<file path="src/rtl/fetch_queue.sv">
// rtl/fetch_queue.sv - instruction fetch stage with request FSM and decode queue
//
// Purpose: issues one instruction-memory request at a time from the current
// fetch PC, buffers returned instructions with their PCs in a DEPTH-entry
// circular queue, presents the queue head to decode, drives the sequential
// next-PC back to the PC register and flushes everything on a taken branch.
//
// Ports:
//   clk, rst_n        clock, asynchronous active-low reset
//   F_pc              current fetch PC from the PC register
//   EX_taken          taken branch/jump from EX, flushes this stage
//   pc_next           sequential next PC (advances only on an accepted request)
//   imem_req_valid/ready/addr   instruction-memory request handshake
//   imem_rsp_valid/data         instruction-memory response
//   D_valid/ready/instr/pc      queue head towards decode

module fetch_queue #(
  parameter int XLEN    = 5,
  parameter int ILEN    = 32,
  parameter int DEPTH   = 2,
  parameter int PC_STEP = 1
) (
  input  logic            clk,
  input  logic            rst_n,
  input  logic [XLEN-1:0] F_pc,
  input  logic            EX_taken,
  output logic [XLEN-1:0] pc_next,
  output logic            imem_req_valid,
  input  logic            imem_req_ready,
  output logic [XLEN-1:0] imem_req_addr,
  input  logic            imem_rsp_valid,
  input  logic [ILEN-1:0] imem_rsp_data,
  output logic            D_valid,
  input  logic            D_ready,
  output logic [ILEN-1:0] D_instr,
  output logic [XLEN-1:0] D_pc
);

  localparam int AW = (DEPTH > 1) ? $clog2(DEPTH) : 1;
  localparam int CW = $clog2(DEPTH + 1);

  typedef enum logic [1:0] {
    S_REQ   = 2'd0,
    S_WAIT  = 2'd1,
    S_DRAIN = 2'd2
  } state_t;

  state_t          r_state;
  state_t          w_state_nxt;
  logic [XLEN-1:0] r_req_pc;

  logic [ILEN-1:0] r_mem_instr [DEPTH];
  logic [XLEN-1:0] r_mem_pc    [DEPTH];
  logic [AW-1:0]   r_head;
  logic [AW-1:0]   r_tail;
  logic [CW-1:0]   r_count;

  logic            w_req_valid;
  logic            w_accept;
  logic            w_push;
  logic            w_pop;
  logic            w_d_valid;

  // Gated by rst_n so no request is presented while the block is held in reset.
  assign w_req_valid = rst_n && (r_state == S_REQ) && (r_count < CW'(DEPTH)) && !EX_taken;
  assign w_accept    = w_req_valid && imem_req_ready;
  assign w_d_valid   = (r_count != '0);
  assign w_pop       = w_d_valid && D_ready;

  assign imem_req_valid = w_req_valid;
  assign imem_req_addr  = F_pc;
  assign D_valid        = w_d_valid;
  assign D_instr        = r_mem_instr[r_head];
  assign D_pc           = r_mem_pc[r_head];

  always_ff @(posedge clk or negedge rst_n) begin
    if (!rst_n) begin
      r_state  <= S_REQ;
      r_req_pc <= '0;
    end else begin
      r_state <= w_state_nxt;
      if (w_accept) begin
        r_req_pc <= F_pc;
      end
    end
  end

  always_comb begin
    w_state_nxt = r_state;
    w_push      = 1'b0;
    pc_next     = F_pc;
    if (w_accept) begin
      pc_next = F_pc + XLEN'(PC_STEP);
    end
    case (r_state)
      S_REQ: begin
        // A response here has no matching request and is simply ignored.
        if (w_accept) begin
          w_state_nxt = S_WAIT;
        end
      end
      S_WAIT: begin
        if (EX_taken) begin
          // A response arriving with the flush retires the request; otherwise
          // the still-pending response is stale and must be drained.
          w_state_nxt = imem_rsp_valid ? S_REQ : S_DRAIN;
        end else if (imem_rsp_valid) begin
          w_push      = 1'b1;
          w_state_nxt = S_REQ;
        end
      end
      S_DRAIN: begin
        // The stale response is dropped; once it arrives nothing is outstanding.
        if (imem_rsp_valid) begin
          w_state_nxt = S_REQ;
        end
      end
      default: begin
        w_state_nxt = S_REQ;
      end
    endcase
  end

  always_ff @(posedge clk or negedge rst_n) begin
    if (!rst_n) begin
      r_head  <= '0;
      r_tail  <= '0;
      r_count <= '0;
      for (int i = 0; i < DEPTH; i++) begin
        r_mem_instr[i] <= '0;
        r_mem_pc[i]    <= '0;
      end
    end else if (EX_taken) begin
      // Empty the queue without moving the head, so D_instr/D_pc keep their value.
      r_tail  <= r_head;
      r_count <= '0;
    end else begin
      if (w_push) begin
        r_mem_instr[r_tail] <= imem_rsp_data;
        r_mem_pc[r_tail]    <= r_req_pc;
        r_tail              <= r_tail + AW'(1);
      end
      if (w_pop) begin
        r_head <= r_head + AW'(1);
      end
      case ({w_push, w_pop})
        2'b10:   r_count <= r_count + CW'(1);
        2'b01:   r_count <= r_count - CW'(1);
        default: r_count <= r_count;
      endcase
    end
  end

endmodule
</file>
<file path="config.mk">
export PLATFORM = ihp-sg13g2
export DESIGN_NAME = fetch_queue
export DESIGN_NICKNAME = d
export VERILOG_FILES = /design/src/rtl/fetch_queue.sv
export SDC_FILE = /design/constraint.sdc
export NUM_CORES = 1
export LEC_CHECK = 0
export ABC_AREA = 1
export BUFFER_PORTS_ARGS = -buffer_cell sg13g2_buf_2
export CORE_UTILIZATION = 46
export DETAILED_ROUTE_END_ITERATION = 8
export PLACE_DENSITY_LB_ADDON = 0.3
export SETUP_SLACK_MARGIN = 0.3
export SLEW_MARGIN = 20
export SYNTH_ARGS = -nofsm -noshare
export SYNTH_HDL_FRONTEND = slang
export SYNTH_SLANG_ARGS = --single-unit
</file>
<file path="constraint.sdc">
create_clock -name clk -period 1.4 [get_ports clk]
set_input_delay 0.42 -clock clk [delete_from_list [all_inputs] [get_ports clk]]
set_output_delay 0.42 -clock clk [all_outputs]
set_load 0.03 [all_outputs]
</file>
==> impl_metrics.ini, run 1 <==
[placement]
post-dp-hpwl_um = 9800
io_buffer_count = 91
gp_congestion = 0.545

[floorplanning]
die_area_um2 = 25300
die-width_um = 159
initial_core_util_pct = 47.4
well_tap_count = 0
floorplan.die.height_um = 159
fp.coreArea_um2 = 14900
number_of_top_level_design_ports = 92
count_of_standard_cell_rows = 32

[cts]
cts_tree = done
cts_max_level = 4
clk-insertion-delay-late_ps = 330
cts_buffers = 17
cts_root_buf = sg13g2_buf_4
cts_hold_repair.buffers = 0
clk_pin_slew_worst_setup_hold_paths_ps = 40
clock_sink_total = 85
clock_path_buffers = 2

[logic_synthesis]
synth.cell_area_um2 = 7080
synth.distinct_cells = 21
ys_seq_elements = 85
syn_area_per_cell_um2 = 18.0
synthesis.nets = 437
synth_seq_area_share_pct = 58.8
yosys_warnings = 1
synth_cells = 394

[flow_run]
drv.max_cap_violation_count = 0

[setup_path]
timing.critical_path.fanout_max = 3
crit_type = flop to primary output
critPathArrivalTime_ps = 1250
start_kind = flop
required_time_at_the_endpoint_of_the_critical_path_ps = 980
worst_setup_path_end_kind = primary output

[routing]
drtAntennaViolNets = 0
route.detailed.wl_per_inst_um = 23.8
detailedRoute.firstPassIterationCount = 4
finalWirelength_um = 13600
wirelength_metal2_um = 7600
routed_via_density = 5.47
drt_iter0_drc = 119
drcViolationCount = 0
metal3_wirelength_um = 5880
metal4_wirelength_um = 118
dr_total_vias = 3130

[global_route]
grt_max_degree = 17
grt_antenna_before_repair = 0
track_usage_pct = 7.42
grt_pass1_vias = 3395
grt-ovfl-total = 0
grt_pass1_wl_um = 21700

[timing]
pins_over_their_fanout_limit = 1
timing_worst_slew_pin_value_ps = 241
timing_max_transition_violations_final = 0
slew_headroom_pct = 90.4
min_setup_slack_post_route_ps = -272
number_of_endpoints_failing_setup_at_the_final_stage = 19
timing.fmax_mhz = 598
finClkSkew_ps = 4.01
finalCriticalPeriod_ps = 1670
hold_viol_final = 0
grt_setup_unrepaired = true
final.hold.worst_slack_ps = 223
fin_crit_sh_pct = 119

[power_and_ir_drop]
leakage_power_summed_over_all_cells_nw = 408
finalPower_mw = 10.1
power_density_nw_per_um2 = 1040
max-vdd-ir-drop_mv = 14.4

[worst_hold_path]
hold_path_class = input pin to flop

[cells_and_area]
final_cell_mix = sg13g2_nand2_1 (83), sg13g2_o21ai_1 (82), sg13g2_dfrbpq_1 (82)
area_delta_synth_final_pct = 37.1
finalNetCount = 606
n_antenna_cell = 0
drive_gt1_share_pct = 30.1
fill_cells = 734
final_common_cell = sg13g2_nand2_1

[run_status]
failed_checks = fanout limit, setup timing
outcome = finished, violations left
-- critical path: stages (launching register included) --
cell and delay [ps]:
sg13g2_dfrbpq_2 190, sg13g2_nor3_2 90, sg13g2_nand4_1 130, sg13g2_buf_2 130
sg13g2_nor3_2 110, sg13g2_xnor2_1 120, sg13g2_buf_2 140
-- cells in the mapped netlist --
cell type / count / share of area (%)
sg13g2_buf_4: 13 / 2.7
sg13g2_nand2b_1: 2 / 0.26
sg13g2_nand2b_2: 1 / 0.21
sg13g2_nor3_2: 2 / 0.46
sg13g2_nand3_1: 7 / 0.90
sg13g2_buf_1: 12 / 1.2
sg13g2_inv_1: 48 / 3.7
sg13g2_nand2_1: 88 / 9.0
sg13g2_and2_1: 1 / 0.13
sg13g2_dfrbpq_1: 85 / 59
sg13g2_a21oi_1: 1 / 0.13
sg13g2_nor3_1: 1 / 0.13
sg13g2_nor2_2: 2 / 0.31
sg13g2_buf_2: 1 / 0.13
sg13g2_nand4_1: 1 / 0.15
sg13g2_o21ai_1: 82 / 11
sg13g2_xor2_1: 1 / 0.21
sg13g2_nor2_1: 2 / 0.21
sg13g2_xnor2_1: 6 / 1.2
sg13g2_mux2_1: 37 / 9.5
sg13g2_nor4_1: 1 / 0.15
-- stage by stage --
stage | std cells | instance area [µm²] | worst slack [ps] | setup TNS (ps) | utilization [%]
after CTS | 565 | 9370 | -256 | -2130 | 62.8
after global placement | 516 | 8180 | -219 | -3730 | 54.8
after global routing | 572 | 9700 | -396 | -6280 | 65.0
after detailed placement | 516 | 8180 | -239 | -4480 | 54.8
after floorplan | 394 | 7200 | -142 | -507 | -
final | 572 | 9700 | -272 | -2390 | 65.0
-- area by class of cell --
cell class | instances | area (µm²) | share of cell area (%)
sequential | 85 | 4170 | 43.0
timing repair buffer | 176 | 2400 | 24.8
multi-input combinational | 235 | 2400 | 24.7
clock buffer | 17 | 392 | 4.04
inverter | 48 | 279 | 2.88
clock inverter | 11 | 59.9 | 0.617
-- path summary, 6_finish.rpt --
kind | cells past startpoint | startpoint | slack (ps) | to
worst max-delay path | 6 | r_count[1]$_DFFE_PN0P_ | -270 | pc_next[3]
worst min-delay path | 2 | imem_rsp_valid | 220 | r_state[1]$_DFFE_PN0P_
worst max register to register | 17 | r_count[1]$_DFFE_PN0P_ | -170 | r_req_pc[4]$_DFFE_PN0P_
worst min register to register | 2 | r_mem_instr[25]$_DFFE_PN0P_ | 290 | r_mem_instr[25]$_DFFE_PN0P_
max in group asynchronous | 5 | rst_n | 370 | r_mem_pc[8]$_DFFE_PN0P_
min in group asynchronous | 2 | rst_n | 400 | r_mem_instr[5]$_DFFE_PN0P_
-- power by group --
part / internal, mW / switching (mW)
clock: 0.885 / 0.623
sequential: 4.65 / 0.323
combinational: 1.97 / 1.60
-- flip-flops by register name, summed over array words and instances (netlist names) --
name	flops
r_count	2
r_head	1
r_mem_instr	64
r_mem_pc	10
r_req_pc	5
r_state	2
r_tail	1
-- repair_timing --
item	in CTS	in global routing
resized for setup	86	37
setup buffers	21	7
cloned	0	0
pin swaps	7	14
endpoints found under the setup margin	77	103
-- routing by layer --
layer	GRT usage [%]	part of all wire (%)
Metal2	19.1	56
Metal3	11.5	43
Metal4	0	0.87
Metal5	0	0
-- logic make-up after synthesis --
kind of cell	after synthesis	synth area share, %
AND/OR/NAND/NOR	108	11.9
multiplexers	37	9.48
XOR/XNOR	7	1.44
buffers and inverters	74	7.71
flip-flops	85	58.8
AO/OA/AOI/OAI	83	10.6
No activity file was read; power rests on OpenSTA's default activity.
==> run 2, diff against run 1 <==
- ABC_AREA: 1 -> default
- CTS_BUF_LIST: default -> sg13g2_buf_8
- PLACE_DENSITY: default -> 0.74
- PLACE_DENSITY_LB_ADDON: 0.3 -> default
==> impl_metrics.ini, run 2 <==
[routing]
dr_total_vias = 2501
routed_via_density = 5.68
drcViolationCount = 0
wirelength_metal2_um = 8200
finalWirelength_um = 13000
metal3_wirelength_um = 4780
drtAntennaViolNets = 0
drt_iter0_drc = 79
route.detailed.wl_per_inst_um = 29.6
detailedRoute.firstPassIterationCount = 4
metal4_wirelength_um = 62

[cells_and_area]
stdcell_area_um2 = 9830
multi_input_comb_area_um2 = 2540
final_common_cell = sg13g2_mux2_1
drive_gt1_share_pct = 37.5
fill_cells = 659
finalNetCount = 474
n_antenna_cell = 0
register_area_um2 = 4170
area_delta_synth_final_pct = 40.4
max_reg_flops = 64
final_cell_mix = sg13g2_mux2_1 (114), sg13g2_dfrbpq_1 (81), sg13g2_buf_8 (71)
reg.largest.list = r_mem_instr x64, r_mem_pc x10, r_req_pc x5
largest_register_by_flop_count = r_mem_instr

[timing]
hold_viol_final = 0
timing.fmax_mhz = 613
timing_worst_slew_pin_value_ps = 232
slew_headroom_pct = 90.7
fin_crit_sh_pct = 117
timing_max_transition_violations_final = 0
finalCriticalPeriod_ps = 1630
pins_over_their_fanout_limit = 1
finClkSkew_ps = 3.00
grt_setup_unrepaired = true
min_setup_slack_post_route_ps = -231
number_of_endpoints_failing_setup_at_the_final_stage = 6

[global_route]
grt_max_degree = 17
grt_pass1_vias = 2796
track_usage_pct = 7.09
grt_pass1_wl_um = 19500
grt-ovfl-total = 0
grt_antenna_before_repair = 0

[logic_synthesis]
synth.distinct_cells = 26
synth_area_leaders = sg13g2_dfrbpq_1 (59%), sg13g2_mux2_1 (30%), sg13g2_buf_16 (1.9%), sg13g2_buf_8 (1.3%), sg13g2_xnor2_1 (1.2%)
netlist_top_cells_count = sg13g2_mux2_1 (116), sg13g2_dfrbpq_1 (85), sg13g2_buf_1 (8), sg13g2_xnor2_1 (6)
syn_area_per_cell_um2 = 26.9
synth_seq_area_share_pct = 59.5
synthesis.nets = 303
synthMostInstantiatedCell = sg13g2_mux2_1
synth.cell_area_um2 = 7000
synth_top_cell_area_share_pct = 59.5
synth_flop_cell = sg13g2_dfrbpq_1
synth_area_leader_cell = sg13g2_dfrbpq_1
ys_seq_elements = 85
yosys_warnings = 1
synth_cells = 260

[cts]
cts_max_level = 4
cts_tree = done
cts_hold_repair.buffers = 0
clk_pin_slew_worst_setup_hold_paths_ps = 30
clk-insertion-delay-late_ps = 230
clock_sink_total = 85
cts_root_buf = sg13g2_buf_8
cts_buffers = 17
clock_path_buffers = 2

[floorplanning]
well_tap_count = 0
count_of_standard_cell_rows = 32
die_area_um2 = 25100
initial_core_util_pct = 47.1
fp.coreArea_um2 = 14900
number_of_top_level_design_ports = 92
floorplan.die.height_um = 158
die-width_um = 158

[setup_path]
crit_type = input pin to primary output
reg2regPathDepth = 12
required_time_at_the_endpoint_of_the_critical_path_ps = 980
cp-startpoint = EX_taken
regToRegEndpoint = r_head$_DFFE_PN0P_
r2r_slack_ps = 160
critical_path.reg2reg.startpoint = r_count[1]$_DFFE_PN0P_
critPathArrivalTime_ps = 1210
timing.critical_path.fanout_max = 2
start_kind = input pin
crit_end = pc_next[4]
worst_setup_path_end_kind = primary output

[placement]
detailedPlace.worstSlack_ps = -243
io_buffer_count = 91
gp_congestion = 0.495
post-dp-hpwl_um = 9300
dpl-instance-area_um2 = 8020

[power_and_ir_drop]
clock_power_share_pct = 16.0
max-vdd-ir-drop_mv = 10.1
leakage_power_summed_over_all_cells_nw = 418
share_seq_of_total_power_pct = 46.9
power.net_switching_mw = 2.15
power_density_nw_per_um2 = 970
comb_power_share_pct = 37.1
finalPower_mw = 9.54
p_int_mw = 7.39
p_sw_share_pct = 22.5

[run_status]
outcome = finished, violations left
failed_checks = fanout limit, setup timing

[flow_run]
drv.max_cap_violation_count = 0

[worst_hold_path]
hold_path_class = flop to flop
run 2: cell types whose count changed in the layout (fill, tap and decap cells not counted), sizes merged, moves of 2 or more:
cell,delta
nand2b,-2
buf,-7
nand3,-6
nand4,+2
nand2,-83
o21ai,-79
nor2b,+4
inv,-44
mux2,+79
run 2: per-stage QoR:
stage	util, %	cells	TNS (ps)	hold WS (ps)
after detailed placement	54.0	380	-1930	310
after floorplan	-	260	-440	299
final	66.2	440	-865	315
after CTS	64.4	429	-703	319
after global placement	54.0	380	-1120	308
after global routing	66.2	440	-1500	327
run 2: worst min path at each step:
stage	start	end	depth (start not counted)
detailed placement	r_mem_instr[28]$_DFFE_PN0P_	r_mem_instr[28]$_DFFE_PN0P_	1
finish	r_mem_instr[63]$_DFFE_PN0P_	r_mem_instr[63]$_DFFE_PN0P_	1
floorplan	r_mem_instr[45]$_DFFE_PN0P_	r_mem_instr[45]$_DFFE_PN0P_	1
global placement	r_mem_instr[56]$_DFFE_PN0P_	r_mem_instr[56]$_DFFE_PN0P_	1
CTS	r_mem_instr[63]$_DFFE_PN0P_	r_mem_instr[63]$_DFFE_PN0P_	1
global route	r_mem_instr[45]$_DFFE_PN0P_	r_mem_instr[45]$_DFFE_PN0P_	1
run 2: timing repair:
| item | CTS | global route |
|---|---|---|
| gates resized for setup | 126 | 22 |
| pin swaps | 9 | 8 |
| endpoints found under the hold margin | 0 | 0 |
| setup buffers | 21 | 11 |
| endpoints found under the setup margin | 166 | 124 |
run 2: critical path, stage by stage:
cell            delay [ps]
sg13g2_buf_16           60
sg13g2_nor4_2          120
sg13g2_nand4_1         170
sg13g2_buf_1           110
sg13g2_nor3_2           70
sg13g2_xor2_1          120
sg13g2_buf_2           130
run 2: metal layers:
| metal | global-route usage [%] | vias up | part of all wire [%] |
|---|---|---|---|
| Metal3 | 10.0 | 18 | 37 |
| Metal4 | 0 | 0 | 0.48 |
| Metal5 | 0 | - | 0 |
| Metal2 | 19.4 | 1138 | 63 |
| Metal1 | - | 1345 | - |
run 2: cell type report:
type / count / share of cell area (%)
flip-flops and latches: 85 / 42.4
multi-input cells: 154 / 25.8
inverters: 4 / 0.240
clock buffers: 17 / 4.08
clock inverters: 11 / 0.609
repair buffers: 169 / 26.8
run 2: power groups by stage:
stage / combinational, mW / clock, mW / sequential [mW]
after floorplan: 1.54 / 0 / 4.40
after global placement: 2.19 / 0 / 4.47
after detailed placement: 2.22 / 0 / 4.49
after CTS: 3.47 / 1.55 / 4.46
after global routing: 3.71 / 1.66 / 4.52
final: 3.54 / 1.53 / 4.47
run 2: logic make-up after synthesis:
family                 synth area share (%)
XOR/XNOR                               1.66
AND/OR/NAND/NOR                        3.26
buffers and inverters                  4.77
multiplexers                           30.1
flip-flops                             59.5
AO/OA/AOI/OAI                         0.803
==> run 3, diff against run 2 <==
- PLACE_DENSITY: 0.74 -> default
- PLACE_DENSITY_LB_ADDON: default -> 0.15
==> impl_metrics.ini, run 3 (synthesis gave the netlist of run 2 again) <==
[run_status]
outcome = finished, violations left
failed_checks = fanout limit, setup timing

[timing]
pins_over_their_fanout_limit = 1
timing_max_transition_violations_final = 0
min_setup_slack_post_route_ps = -161
finClkSkew_ps = 1.79
timing_worst_slew_pin_value_ps = 217
finalCriticalPeriod_ps = 1560
final.hold.worst_slack_ps = 315
number_of_endpoints_failing_setup_at_the_final_stage = 6
slew_headroom_pct = 91.3
grt_setup_unrepaired = true
setup_total_negative_slack_ps = -675
fin_crit_sh_pct = 112
timing.fmax_mhz = 640
hold_viol_final = 0

[global_route]
grt_antenna_before_repair = 0
grt_pass1_vias = 2795
grt_max_degree = 17
grt-ovfl-total = 0
grt_pass1_wl_um = 18900
track_usage_pct = 6.74

[setup_path]
required_time_at_the_endpoint_of_the_critical_path_ps = 980
timing.critical_path.fanout_max = 2
regToRegEndpoint = r_mem_instr[33]$_DFFE_PN0P_
critical_path.reg2reg.startpoint = r_state[0]$_DFFE_PN0P_
crit_type = input pin to primary output
worst_setup_path_end_kind = primary output
reg2regPathDepth = 8
start_kind = input pin
cp-startpoint = EX_taken
r2r_slack_ps = 170
crit_end = pc_next[2]
critPathArrivalTime_ps = 1140

[cells_and_area]
final_common_cell = sg13g2_mux2_1
n_antenna_cell = 0
register_area_um2 = 4170
max_reg_flops = 64
area_delta_synth_final_pct = 38.6
drive_gt1_share_pct = 37.9
multi_input_comb_area_um2 = 2540
reg.largest.list = r_mem_instr x64, r_mem_pc x10, r_req_pc x5
fill_cells = 679
finalNetCount = 472
final-instance-count-excl-fill = 438
final_cell_mix = sg13g2_mux2_1 (112), sg13g2_dfrbpq_1 (81), sg13g2_buf_8 (77)
largest_register_by_flop_count = r_mem_instr

[placement]
gp_congestion = 0.504
io_buffer_count = 91
post-place-cells = 384
post-dp-hpwl_um = 8930

[power_and_ir_drop]
max-vdd-ir-drop_mv = 6.66
leakage_power_summed_over_all_cells_nw = 422
power_density_nw_per_um2 = 962

[cts]
clk-insertion-delay-late_ps = 220
cts_max_level = 4
clock_sink_total = 85
cts_tree = done
clock_path_buffers = 2
cts_hold_repair.buffers = 0
clk_pin_slew_worst_setup_hold_paths_ps = 30
cts_root_buf = sg13g2_buf_8
cts_buffers = 17

[routing]
route.detailed.wl_per_inst_um = 27.3
detailedRoute.firstPassIterationCount = 4
drtAntennaViolNets = 0
dr_total_vias = 2423
drcViolationCount = 0
routed_via_density = 5.53
drt_iter0_drc = 82
finalWirelength_um = 12000

[floorplanning]
die-width_um = 158
well_tap_count = 0
floorplan.die.height_um = 158
count_of_standard_cell_rows = 32
fp.coreArea_um2 = 14900
initial_core_util_pct = 47.1
die_area_um2 = 25100
number_of_top_level_design_ports = 92

[worst_hold_path]
hold_path_class = flop to flop

[flow_run]
drv.max_cap_violation_count = 0
## run 3: cell types whose count changed in the layout (fill, tap and decap cells not counted), moves of 2 or more
cell | before | now
sg13g2_buf_8 | 71 | 77
sg13g2_buf_16 | 10 | 5
sg13g2_buf_1 | 38 | 35
sg13g2_buf_2 | 62 | 65
sg13g2_buf_4 | 5 | 2
sg13g2_mux2_1 | 114 | 112
sg13g2_mux2_2 | 2 | 4
## run 3: how the worst min path moves through the flow
stage | slack (ps) | end | cells past startpoint | startpoint
after floorplan | 300 | r_mem_instr[45]$_DFFE_PN0P_ | 1 | r_mem_instr[45]$_DFFE_PN0P_
after global placement | 310 | r_mem_instr[35]$_DFFE_PN0P_ | 1 | r_mem_instr[35]$_DFFE_PN0P_
after detailed placement | 310 | r_mem_instr[36]$_DFFE_PN0P_ | 1 | r_mem_instr[36]$_DFFE_PN0P_
after CTS | 320 | r_mem_pc[9]$_DFFE_PN0P_ | 1 | r_mem_pc[9]$_DFFE_PN0P_
after global routing | 330 | r_mem_instr[19]$_DFFE_PN0P_ | 1 | r_mem_instr[19]$_DFFE_PN0P_
final | 320 | r_mem_instr[32]$_DFFE_PN0P_ | 1 | r_mem_instr[32]$_DFFE_PN0P_
## run 3: layer usage
| layer | global-route usage [%] | part of all wire, % | routed length, µm |
|---|---|---|---|
| Metal5 | 0 | 0 | 0 |
| Metal3 | 10.4 | 43 | 5090 |
| Metal4 | 0 | 0.27 | 32 |
| Metal2 | 17.3 | 57 | 6850 |
## run 3: layout make-up
class	count	area share (%)
clock buffers	17	4.13
multi-input cells	154	26.2
clock inverters	11	0.617
inverters	4	0.224
flip-flops and latches	85	43.0
repair buffers	167	25.9
## run 3: report_power, final
group,internal [mW],switching (mW),total [mW]
sequential,4.22,0.233,4.46
combinational,2.12,1.23,3.36
clock,0.907,0.621,1.53
total,7.25,2.09,9.34
## run 3: critical path, stage by stage
cell and delay (ps):
sg13g2_buf_8 60, sg13g2_nor4_2 110, sg13g2_nand4_1 170, sg13g2_buf_1 120, sg13g2_buf_1 70, sg13g2_xnor2_1 80
sg13g2_buf_2 110
## run 3: what timing repair did
| action | in CTS | in global routing |
|---|---|---|
| pin swaps | 6 | 5 |
| setup buffers | 16 | 10 |
| setup endpoints to repair | 127 | 135 |
| gates resized for setup | 122 | 15 |
## run 3: metrics by stage
| step | power (mW) | cell area, µm² | setup WS (ps) | util (%) |
|---|---|---|---|---|
| after detailed placement | 6.70 | 8090 | -233 | 54.4 |
| after global routing | 9.71 | 9710 | -273 | 65.3 |
| final | 9.34 | 9710 | -161 | 65.3 |
| after floorplan | 5.94 | 7040 | -171 | - |
| after CTS | 9.37 | 9530 | -185 | 64.1 |
| after global placement | 6.68 | 8090 | -209 | 54.4 |
